File: config.mk
export PLATFORM = asap7
export DESIGN_NAME = led_matrix_scan_controller
export DESIGN_NICKNAME = d
export VERILOG_FILES = /design/src/rtl/led_matrix_scan_controller.sv
export SDC_FILE = /design/constraint.sdc
export NUM_CORES = 1
export LEC_CHECK = 0
export BUFFER_PORTS_ARGS = -buffer_cell BUFx3_ASAP7_75t_R
export CAP_MARGIN = 20
export CORE_MARGIN = 1.5
export CORE_UTILIZATION = 37
export CORNER = TC
export CTS_BUF_LIST = BUFx16f_ASAP7_75t_R
export DETAILED_ROUTE_END_ITERATION = 16
export PLACE_DENSITY = 0.66
export SYNTH_ARGS = -nofsm -noshare
export SYNTH_HDL_FRONTEND = slang
export SYNTH_SLANG_ARGS = --single-unit
File: constraint.sdc
# times in ps, capacitances in fF
create_clock -name clk -period 440 [get_ports clk]
set_input_delay 88 -clock clk [delete_from_list [all_inputs] [get_ports clk]]
set_output_delay 88 -clock clk [all_outputs]
set_load 2 [all_outputs]
File: src/rtl/led_matrix_scan_controller.sv
// Purpose: five-column LED matrix scanner with a frame-locked irrigation mode latch
// Latency: outputs are registered and change on the same edge as the scan state
// Backpressure: none; enable=0 drops to IDLE on the sampling edge
//
// Ports:
//   clk, reset        rising-edge clock, synchronous active-high reset
//   enable            scan run request
//   mode              requested mode (01 sprinkler, 10 dripper, else invalid)
//   dec_data          mode latched at each frame boundary, fed to the decoder
//   dec_col_2/1/0     decoder row patterns (col 0/4, col 1/3, col 2)
//   col_n             active-low column enables
//   rows              active-high row drive
//   frame_start       one-cycle pulse at each frame boundary
//   busy              scanner is not idle
module led_matrix_scan_controller #(
    parameter int DRIVE_CYCLES = 1000,
    parameter int BLANK_CYCLES = 4
) (
    input  logic       clk,
    input  logic       reset,
    input  logic       enable,
    input  logic [1:0] mode,
    output logic [1:0] dec_data,
    input  logic [6:0] dec_col_2,
    input  logic [6:0] dec_col_1,
    input  logic [6:0] dec_col_0,
    output logic [4:0] col_n,
    output logic [6:0] rows,
    output logic       frame_start,
    output logic       busy
);

    localparam int MAX_CYCLES = (DRIVE_CYCLES > BLANK_CYCLES) ? DRIVE_CYCLES : BLANK_CYCLES;
    localparam int CW         = (MAX_CYCLES > 1) ? $clog2(MAX_CYCLES) : 1;
    localparam logic [CW-1:0] DRIVE_LAST = CW'(DRIVE_CYCLES - 1);
    localparam logic [CW-1:0] BLANK_LAST = CW'(BLANK_CYCLES - 1);

    typedef enum logic [1:0] {
        IDLE  = 2'd0,
        BLANK = 2'd1,
        DRIVE = 2'd2
    } state_t;

    state_t        state, state_nx;
    logic [2:0]    col_idx, col_nx;
    logic [CW-1:0] cnt, cnt_nx;
    logic          boundary;
    logic          mode_ok;
    logic [4:0]    col_n_nx;
    logic [6:0]    rows_nx;

    assign mode_ok = (mode == 2'b01) || (mode == 2'b10);
    assign busy    = (state != IDLE);

    // Next-state: enable=0 outranks every other transition, so a frame
    // boundary coinciding with enable falling never fires.
    always_comb begin
        state_nx = state;
        col_nx   = col_idx;
        cnt_nx   = cnt;
        boundary = 1'b0;
        case (state)
            IDLE: begin
                if (enable) begin
                    state_nx = BLANK;
                    col_nx   = 3'd0;
                    cnt_nx   = '0;
                    boundary = 1'b1;
                end
            end
            BLANK: begin
                if (!enable) begin
                    state_nx = IDLE;
                    col_nx   = 3'd0;
                    cnt_nx   = '0;
                end else if (cnt == BLANK_LAST) begin
                    state_nx = DRIVE;
                    cnt_nx   = '0;
                end else begin
                    cnt_nx = cnt + 1'b1;
                end
            end
            DRIVE: begin
                if (!enable) begin
                    state_nx = IDLE;
                    col_nx   = 3'd0;
                    cnt_nx   = '0;
                end else if (cnt == DRIVE_LAST) begin
                    state_nx = BLANK;
                    cnt_nx   = '0;
                    if (col_idx == 3'd4) begin
                        col_nx   = 3'd0;
                        boundary = 1'b1;
                    end else begin
                        col_nx = col_idx + 3'd1;
                    end
                end else begin
                    cnt_nx = cnt + 1'b1;
                end
            end
            default: begin
                state_nx = IDLE;
                col_nx   = 3'd0;
                cnt_nx   = '0;
            end
        endcase
    end

    // Output image for the next state. Rows come only with a DRIVE column,
    // so the outputs can never show lit rows with every column off.
    // dec_data==00 marks an invalid-mode frame: rows stay dark all frame.
    // Entering DRIVE never coincides with a dec_data load, so the current
    // register value is the one for this frame.
    always_comb begin
        col_n_nx = 5'b11111;
        rows_nx  = 7'b0000000;
        if (state_nx == DRIVE) begin
            col_n_nx = ~(5'b00001 << col_nx);
            if (dec_data != 2'b00) begin
                case (col_nx)
                    3'd0, 3'd4: rows_nx = dec_col_2;
                    3'd1, 3'd3: rows_nx = dec_col_1;
                    3'd2:       rows_nx = dec_col_0;
                    default:    rows_nx = 7'b0000000;
                endcase
            end
        end
    end

    always_ff @(posedge clk) begin
        if (reset) begin
            state       <= IDLE;
            col_idx     <= 3'd0;
            cnt         <= '0;
            dec_data    <= 2'b00;
            col_n       <= 5'b11111;
            rows        <= 7'b0000000;
            frame_start <= 1'b0;
        end else begin
            state       <= state_nx;
            col_idx     <= col_nx;
            cnt         <= cnt_nx;
            col_n       <= col_n_nx;
            rows        <= rows_nx;
            frame_start <= boundary;
            if (boundary) begin
                dec_data <= mode_ok ? mode : 2'b00;
            end
        end
    end

endmodule

### Yosys cells after proc, flatten, opt, wreduce, memory -nomap -nowiden

Index checks and enable logic that the tools add are counted.

* $add $sub $neg: 2
* equality and inequality tests: 13
* shift operators: 1
* muxes and demuxes: 25
* bitwise gates (word level): 3
* reduce and logical (&&, ||, !) cells: 9

Operators with widths (count)
* $mux W10: 5
* $pmux W10 S3: 1
* $pmux W7 S3: 1
* $mux W3: 5
* $mux W2: 6
* $add A10 B1 Y10 const B: 1
* $eq A10 B10 Y1 const B: 1
* $eq A10 B2 Y1 const B: 1
* $pmux W3 S3: 1
* $eq A2 B2 Y1 const B: 3
* $eq A3 B2 Y1 const B: 2
* $eq A3 B3 Y1 const B: 2
* $pmux W2 S3: 1
* $reduce_or A2 Y1: 3
* $not A5 Y5: 1
* $shl A1 B3 Y5 const A: 1
* $eq A2 B1 Y1 const B: 2
* $mux W1: 4
* $reduce_bool A2 Y1: 2
* $add A3 B1 Y3 const B: 1
* $eq A3 B1 Y1 const B: 1
* $logic_not A3 Y1: 1
* $reduce_or A3 Y1: 1
* $logic_not A2 Y1: 1
* 4 further kinds: 5

* flip-flop bits (word level): 30
* input bits: 26
* output and inout bits: 16
* logic and storage cells: 60

### Longest topological paths before layout

Gate-level depths: netlist (run 1).

* word-level depth: 8
* depth in mapped cells: 9
* depth with buffers taken out: 7

### Worst setup path after synthesis (run 1)

OpenSTA, ideal clock, no wires.

* path type: input to register
* start point: input port enable
* end point: register cnt[8]
* setup time: 20.2 ps
* data arrival time: 329.7 ps
* data required time: 419.8 ps
* setup slack: 90.1 ps
* stages: 8
* buffers on the path: 2
* path through: BUFx2 -> NOR2x1 -> OR3x1 -> OR4x1 -> BUFx2 -> OR4x2 -> NAND2x1 -> OA211x2

* longest elaborated chain between the ends: 2
* elaborated cells on any way between the ends: 4
* classes of those cells: eq/ne: 1; mux: 3

RTL lines
* start: declaration: RTL line 21 `input logic enable,`
* $mux W10 (on tied branches): RTL line 84, 72
* $pmux W10 S3: RTL line 62 `case (state)`
* end signal: assignment: RTL line 142 `cnt <= cnt_nx;`
* end: declaration: RTL line 46 `logic [CW-1:0] cnt, cnt_nx;`

Several ways; a longest one is shown, not always the timed one.
A chain may end at the register's enable or synchronous reset.

### Final worst setup path (run 1)

* start point: register cnt[5]
* end point: register rows[3]

* longest elaborated chain between the ends: 7
* elaborated cells on any way between the ends: 21
* classes of those cells: eq/ne: 7; mux: 9; bitwise: 1; reduce/logical: 4

RTL lines
* $eq A10 B10 Y1 / $eq A10 B2 Y1 (equally long branches): RTL line 88, 76
* $mux W3 (tied with other cells): RTL line 88 `end else if (cnt == DRIVE_LAST) begin`
* $mux W3 (tied with other cells): RTL line 84 `if (!enable) begin`
* $pmux W3 S3 / $pmux W2 S3 (equally long branches): RTL line 62
* $eq A3 B1 Y1 (tied with other cells): RTL line 120 `case (col_nx)`
* $reduce_or A2 Y1 / $not A1 Y1 (equally long branches)
* $pmux W7 S3 / $reduce_or A3 Y1 (equally long branches)
* end signal: assignment: RTL line 144 `rows <= rows_nx;`
* end: declaration: RTL line 28 `output logic [6:0] rows,`

Several ways; a longest one is shown, not always the timed one.

==> qor.yml, run 1 <==
status: "finished, final reports clean"
max-vdd-ir-drop_v: 0.00200
area_growth_pct: 27.5
ant_nets: 0
fin_nets: 253
clock-root-buffer: "BUFx16f"
layout-drive-gt1-share_pct: 46.9
worst-path-max-fanout: 10
first_pass_iters: 4
core.rowCount: 29
grt_pass1_wl_um: 724
syn-instance-count: 185
critPathKind: "flop to flop"
r2r.worst_path.cells: 7
cts_hold_buffers: 0
synth_nets: 211
diodes: 0
routedWlPerCell_um: 1.57
path_delay_family: "simple AND/OR/NAND/NOR gates"
worstSetupStartpointType: "flop"
max_cap_violations: 0
clock_path_buffers: 2
place_hpwl_um: 358
cp.required_ps: 474
synthMostInstantiatedCell: "DFFHQNx1"
rsz0062_at_grt: "no"
synth_area_per_cell_um2: 0.128
port_buffers: 41
path_cells: "OR4x2 -> OR3x1 -> OR3x1 -> AO221x1 -> NAND2x2 -> AOI221x1 -> AND2x2"
slowest_delay_ps: 69
fin_crit_ps: 375
fmax_ghz: 2.67
grt_max_degree: 13
power_density_nw_per_um2: 7190
wl_um: 449
cts_buffers: 5
final-setup-viol-count: 0
maxSlewHeadroom_pct: 64.9
cp.arrival_ps: 409
start_util_pct: 38.1
drt-initial-drc-count: 53
dpl.cell_count: 278
ys_ff_latch: 30
viasPerCell: 5.77
synth_area_leaders: "DFFHQNx1 37%, AND2x2 11%, AND3x1 6.3%"
hold_depth: 2
cts_setup_buffers: 0
drv_slew: 0
die_area_um2: 121
setup_tns_ps: 0
critPathLaunch: "cnt[5]"
worstHoldStart: "reset"
netlist-cell-type-count: 33
synth_top_area_share_pct: 37.0
grt_pass1_vias: 1566
drc: 0
clock_latency_ps: 40
gp_congestion: 0.513
ys_seq_area_share_pct: 37.0
grtUsageTotal_pct: 4.58
worst_slew_pin_slew_ps: 112
io-pin-count: 42
critPathSlowestCell: "DFFHQNx1"
vias: 1651
die_y_um: 11.0
hold_viol: 0
tritoncts: "done"
core_um2: 62.2
synthTopCellsByCount: "30 x DFFHQNx1, 29 x AND2x2, 26 x INVx1"
yosys_warnings: 1
cts_sinks: 30
worstHoldPathType: "primary input to flop"
fin_cells: 286
critPathBufInv: 0
cts_resized: 0
yosysTopAreaCell: "DFFHQNx1"
cp_common_cell: "OR3x1"
num-fill-cells: 319
die_w_um: 11.0
r2r_start: "cnt[5]"
critPathCaptureType: "flop"
synth_area_um2: 23.7
h-tree-depth: 2
ys_async_sr_fraction_pct: 0
globalRouteOverflowTotal: 0
clk_pin_slew_ps: 10
synth_ff_type: "DFFHQNx1"
leakage_nw: 29.2
cp.depth: 7
finalCritPeriodShare_pct: 85.2
skew_ps: 2.42
==> final cells by class <==
type	instances	area, µm²	share of cell area [%]
tap	58	1.69	5.61
sequential	30	8.75	29.0
inverter	27	1.20	3.96
multi-input combinational	122	13.2	43.7
timing repair buffer	41	3.59	11.9
clock inverter	3	0.160	0.532
clock buffer	5	1.60	5.32
==> path summary, 6_finish.rpt <==
path,end,slack [ps]
min,cnt[9],66
min reg2reg,cnt[4],70
max,rows[3],65
max reg2reg,rows[3],65
==> stage by stage <==
step	power [mW]	util (%)	setup WS [ps]	instance area [µm²]	hold WS (ps)
floorplan	0.0960	-	90.1	23.7	66.5
global placement	0.103	45.7	64.9	28.4	68.5
detailed placement	0.103	45.7	64.0	28.4	69.4
CTS	0.218	48.5	66.2	30.2	65.6
global route	0.221	48.5	52.7	30.2	67.6
finish	0.217	48.5	65.0	30.2	65.5
==> power breakdown <==
part / leakage, nW / switching (mW) / internal, mW
Clock: 2.69 / 0.0363 / 0.0797
Sequential: 6.55 / 0.00110 / 0.0829
Combinational: 20.0 / 0.00633 / 0.0105
Total: 29.2 / 0.0437 / 0.173
==> per-layer routing <==
layer	vias up	track usage, %	wire, µm
M1	711	-	-
M2	831	10.9	207
M3	93	8.01	186
M4	16	1.87	37
M5	0	1.73	18
M6	0	0	0
M7	-	0	0
==> cell families (layout without fill, tap and decap cells) <==
family / after synthesis / after routing / synth area share [%]
buffers and inverters: 33 / 76 / 7.33
XOR/XNOR: 5 / 5 / 3.39
AO/OA/AOI/OAI: 28 / 28 / 16.2
flip-flops: 30 / 30 / 37.0
AND/OR/NAND/NOR: 89 / 89 / 36.1
==> state kept, by name, summed over array words and instances (netlist names) <==
| signal | count |
|---|---|
| state | 2 |
| col_n | 5 |
| dec_data | 2 |
| frame_start | 1 |
| rows | 7 |
| col_idx | 3 |
| cnt | 10 |
==> placed cells by master (no fill, tap or decap), drive strengths merged <==
cell,count
BUF,46
DFFHQN,30
INV,30
AND2,29
AND3,18
OR3,11
NAND2,10
AO221,9
NOR2,8
OR4,5
XOR2,4
AO21,4
OA21,4
AOI221,3
OAI21,3
AND4,3
OR2,2
AOI21,2
NOR3,1
AND5,1
OA211,1
OR5,1
XNOR2,1
AO31,1
AO22,1
Power figures use the tool's default switching activity.
==> run 2, diff against run 1 <==
Settings changed: SETUP_SLACK_MARGIN set to 30.0.
Clock period 440 ps to 370 ps, I/O delays scaled along.
==> run 2 against run 1 <==
Compared with the run above: sequential share of layout area fell by 0.99 points; final cell count grew 3.5%; core utilization up 1.7 points; clock power is 16% higher; count of clock-buffer cells in the layout did not move; critical endpoint is now rows[5]; die area stayed put; final area up 3.5%.
==> qor.yml, run 2 (synthesized netlist as in run 1, its figures left out) <==
status: "finished, final reports clean"
largest_register: "cnt"
holdPathEnd: "cnt[9]"
num-fill-cells: 318
drt-initial-drc-count: 30
hold_depth: 2
biggestRegsByFlops: "cnt x10, rows x7, col_n x5"
rr_endpoint: "rows[5]"
setup_slack_ps: 36.8
worst_slew_pin_slew_ps: 92.7
skew_ps: 2.03
drc: 0
regToRegSetupSlack_ps: 37
wl_m4_um: 39
die_area_um2: 121
max-vdd-ir-drop_v: 0.00292
critPathLaunch: "cnt[8]"
finalCritPeriodShare_pct: 90.1
worstSetupStartpointType: "flop"
gp_congestion: 0.519
maxSlewHeadroom_pct: 71.0
globalRouteOverflowTotal: 0
wl_m3_um: 200
clk_pin_slew_ps: 9
critPathKind: "flop to flop"
seq_area_um2: 8.75
hold_viol: 0
core.rowCount: 29
clock-root-buffer: "BUFx16f"
cts_sinks: 30
worst-path-max-fanout: 7
wl_um: 470
drv_slew: 0
area_growth_pct: 32.0
power_density_nw_per_um2: 8160
clock_latency_ps: 39
place_hpwl_um: 362
die_w_um: 11.0
grt_pass1_vias: 1554
final-setup-viol-count: 0
layout_commonest_cell: "BUFx3"
fin_nets: 265
core_um2: 62.2
h-tree-depth: 2
cts_buffers: 5
critPathCaptureType: "flop"
setup_tns_ps: 0
worstHoldPathType: "primary input to flop"
max_cap_violations: 0
fin_crit_ps: 333
fmax_ghz: 3.00
first_pass_iters: 4
top_layer: "M5"
worstHoldStart: "reset"
multi_input_area_um2: 13.3
rsz0062_at_grt: "yes"
grtUsageTotal_pct: 4.58
r2r.worst_path.cells: 7
start_util_pct: 38.1
wl_m2_um: 210
port_buffers: 41
layout-drive-gt1-share_pct: 49.6
die_y_um: 11.0
layout_common_cells: "51 x BUFx3, 30 x DFFHQNx1, 29 x AND2x2"
io-pin-count: 42
vias: 1792
clock_path_buffers: 2
grt_max_degree: 11
routedWlPerCell_um: 1.59
grt_pass1_wl_um: 723
largest_reg_flops: 10
viasPerCell: 6.05
cp.arrival_ps: 367
r2r_start: "cnt[8]"
ant_nets: 0
place_ws_ps: 28.4
cp.required_ps: 404
leakage_nw: 31.8
diodes: 0
tritoncts: "done"
-- run 2: what timing repair did --
action | CTS | global route
pin swaps | 10 | 5
resized for setup | 0 | 1
gates cloned | 0 | 1
endpoints found under the setup margin | 7 | 7
hold buffers | 0 | 0
setup buffers | 3 | 1
endpoints found under the hold margin | 0 | 0
-- run 2: layout make-up --
| cell class | instances | area share [%] |
|---|---|---|
| Timing Repair Buffer | 52 | 14.8 |
| Multi-Input combinational cell | 123 | 42.7 |
| Sequential cell | 30 | 28.0 |
| Inverter | 27 | 3.83 |
| Clock buffer | 5 | 5.14 |
| Tap cell | 58 | 5.42 |
| Clock inverter | 1 | 0.187 |
-- run 2: metrics by stage --
| step | instances | cell area [µm²] | hold slack (ps) | util, % | total power, mW |
|---|---|---|---|---|---|
| finish | 296 | 31.2 | 54.2 | 50.2 | 0.255 |
| global route | 296 | 31.2 | 52.6 | 50.2 | 0.260 |
| CTS | 294 | 31.0 | 53.9 | 49.9 | 0.255 |
| detailed placement | 285 | 29.0 | 69.6 | 46.7 | 0.122 |
| global placement | 285 | 29.0 | 69.1 | 46.7 | 0.122 |
| floorplan | 185 | 23.7 | 66.5 | - | 0.114 |
-- run 2: routing by layer --
layer  vias to the layer above  track usage, %
M1                         736               -
M2                         940            11.0
M3                          99            7.78
M4                          17            1.97
M5                           0            1.77
M6                           0               0
M7                           -               0
-- run 2: power breakdown --
| part | switching [mW] | total, mW | internal [mW] | leakage (nW) |
|---|---|---|---|---|
| clock network | 0.0409 | 0.135 | 0.0937 | 2.61 |
| registers | 0.00130 | 0.100 | 0.0987 | 6.55 |
| logic | 0.00779 | 0.0202 | 0.0124 | 22.6 |
-- run 2: how the worst max path moves through the flow --
stage                    to  slack [ps]  cells after the start
floorplan           rows[0]          27                      7
finish              rows[5]          37                      7
detailed placement  rows[5]          28                      7
global placement    rows[0]          33                      7
global route        rows[5]          27                      7
CTS                 rows[0]          32                      7
-- run 2: worst max-delay path, cell delays in order, from the launching register on --
cell	delay, ps
DFFHQNx1	55
OR4x2	53
OR3x1	36
OR5x1	52
AO22x2	37
INVx2	15
AOI221x1	39
AND2x2	38
==> run 3, diff against run 2 <==
Settings changed: BUFFER_PORTS_ARGS -buffer_cell BUFx3_ASAP7_75t_R to not set, DONT_BUFFER_PORTS set to 1, PLACE_DENSITY 0.66 to 0.6.
==> run 3 against run 2 <==
Compared with the run above: register-to-register slack better by 2 ps; fmax is 0.46% higher; clock skew is 0.87 ps higher; total power is 1.9% lower; final area is 11% lower; via count is 13% lower; final cell count is 13% lower; first-iteration DRC count is 80% higher; critical path depth is 1 higher; largest cell class unchanged; highest routed layer unchanged.
==> qor.yml, run 3 (synthesized netlist as in run 1, its figures left out) <==
status: "finished, final reports clean"
clock-root-buffer: "BUFx16f"
regToRegSetupSlack_ps: 38
path_delay_family: "simple AND/OR/NAND/NOR gates"
place_hpwl_um: 345
max_cap_violations: 0
layout_commonest_cell: "DFFHQNx1"
port_buffers: 0
diodes: 0
first_pass_iters: 4
setup_slack_ps: 38.3
cts_hold_buffers: 0
seq_area_um2: 8.75
critPathSlowestCell: "OR4x2"
switchingPower_mw: 0.0497
cts_sinks: 30
seq_power_share_pct: 40.0
die_area_um2: 121
wl_m4_um: 22
worstSetupStartpointType: "flop"
cp.depth: 8
vias: 1564
rsz0062_at_grt: "no"
largest_register: "cnt"
rr_endpoint: "rows[1]"
num-fill-cells: 307
maxSlewHeadroom_pct: 70.7
cp-endpoint: "rows[1]"
power_density_nw_per_um2: 8960
drv_slew: 0
p_clk_share_pct: 55.1
wl_m3_um: 186
critPathLaunch: "cnt[5]"
core.rowCount: 29
wl_um: 428
drt-initial-drc-count: 54
start_util_pct: 38.1
final-setup-viol-count: 0
path_cells: "OR4x2 -> OR3x1 -> OR5x1 -> AO22x2 -> BUFx6f -> AND3x1 -> AO221x2 -> AND2x2"
leakage_nw: 26.9
fin_crit_ps: 332
clock_path_buffers: 2
critPathCaptureType: "flop"
finalCritPeriodShare_pct: 89.7
critPathBufInv: 1
drc: 0
tritoncts: "done"
cts_resized: 0
fin_cells: 258
biggestRegsByFlops: "cnt x10, rows x7, col_n x5"
setup_tns_ps: 0
intPower_mw: 0.200
globalRouteOverflowTotal: 0
r2r.worst_path.cells: 8
max-vdd-ir-drop_v: 0.00264
worst_slew_pin_slew_ps: 93.8
hold_depth: 1
dpl.cell_count: 244
cts_buffers: 5
fin_nets: 225
critPathKind: "flop to flop"
fin_util_pct: 44.9
area_growth_pct: 17.9
grt_max_degree: 11
gp_congestion: 0.511
place_ws_ps: 24.9
combPwrFrac_pct: 4.9
p_sw_share_pct: 19.9
clk_pin_slew_ps: 10
viasPerCell: 6.06
worstHoldPathType: "primary input to flop"
die_w_um: 11.0
skew_ps: 2.90
grt_pass1_wl_um: 699
die_y_um: 11.0
ant_nets: 0
io-pin-count: 42
layout-drive-gt1-share_pct: 39.5
grt_pass1_vias: 1576
h-tree-depth: 2
fmax_ghz: 3.01
hold_viol: 0
layout_common_cells: "30 x DFFHQNx1, 29 x AND2x2, 27 x INVx1"
grtUsageTotal_pct: 4.52
clock_latency_ps: 40
routedWlPerCell_um: 1.66
worst-path-max-fanout: 5
cp.required_ps: 404
largest_reg_flops: 10
cp.arrival_ps: 366
slowest_delay_ps: 58
r2r_start: "cnt[5]"
wl_m2_um: 189
multi_input_area_um2: 13.2
core_um2: 62.2
[run 3: cell types whose count changed in the layout (fill, tap and decap cells not counted), sizes merged]
cell / delta
BUF: -39
INV: +2
AO22: -1
[run 3: cell type report]
cell class | count | share of cell area (%)
Sequential cell | 30 | 31.4
Inverter | 27 | 4.29
Clock inverter | 3 | 0.575
Timing Repair Buffer | 13 | 4.70
Tap cell | 58 | 6.06
Clock buffer | 5 | 5.75
Multi-Input combinational cell | 122 | 47.3
[run 3: timing repair]
| item | in CTS | in global routing |
|---|---|---|
| pin swaps | 10 | 2 |
| setup endpoints to repair | 7 | 5 |
| setup buffers | 5 | 1 |
[run 3: worst min path at each step]
stage                start  endpoint
finish               reset    cnt[9]
global route         reset    cnt[9]
CTS                  reset    cnt[9]
detailed placement  cnt[4]    cnt[4]
global placement    cnt[4]    cnt[4]
floorplan           cnt[4]    cnt[4]
[run 3: routing by layer]
layer / up-vias / track usage (%) / share of wire (%)
M7: - / 0 / 0
M6: 0 / 0 / 0
M5: 0 / 2.61 / 7.0
M4: 30 / 1.64 / 5.1
M3: 68 / 8.36 / 43
M2: 811 / 9.57 / 44
M1: 655 / - / -
[run 3: power by group through the flow]
stage,combinational (mW),clock [mW],sequential (mW)
final,0.0121,0.138,0.0999
after floorplan,0.0122,0,0.102
after global routing,0.0128,0.142,0.100
after CTS,0.0122,0.140,0.100
after detailed placement,0.0122,0,0.102
after global placement,0.0122,0,0.102
[run 3: stage by stage]
stage	hold WS [ps]	power (mW)	instance area (µm²)
after CTS	27.8	0.252	27.8
final	28.5	0.250	27.9
after floorplan	66.5	0.114	23.7
after detailed placement	69.5	0.114	25.4
after global placement	68.7	0.114	25.4
after global routing	27.4	0.255	27.9
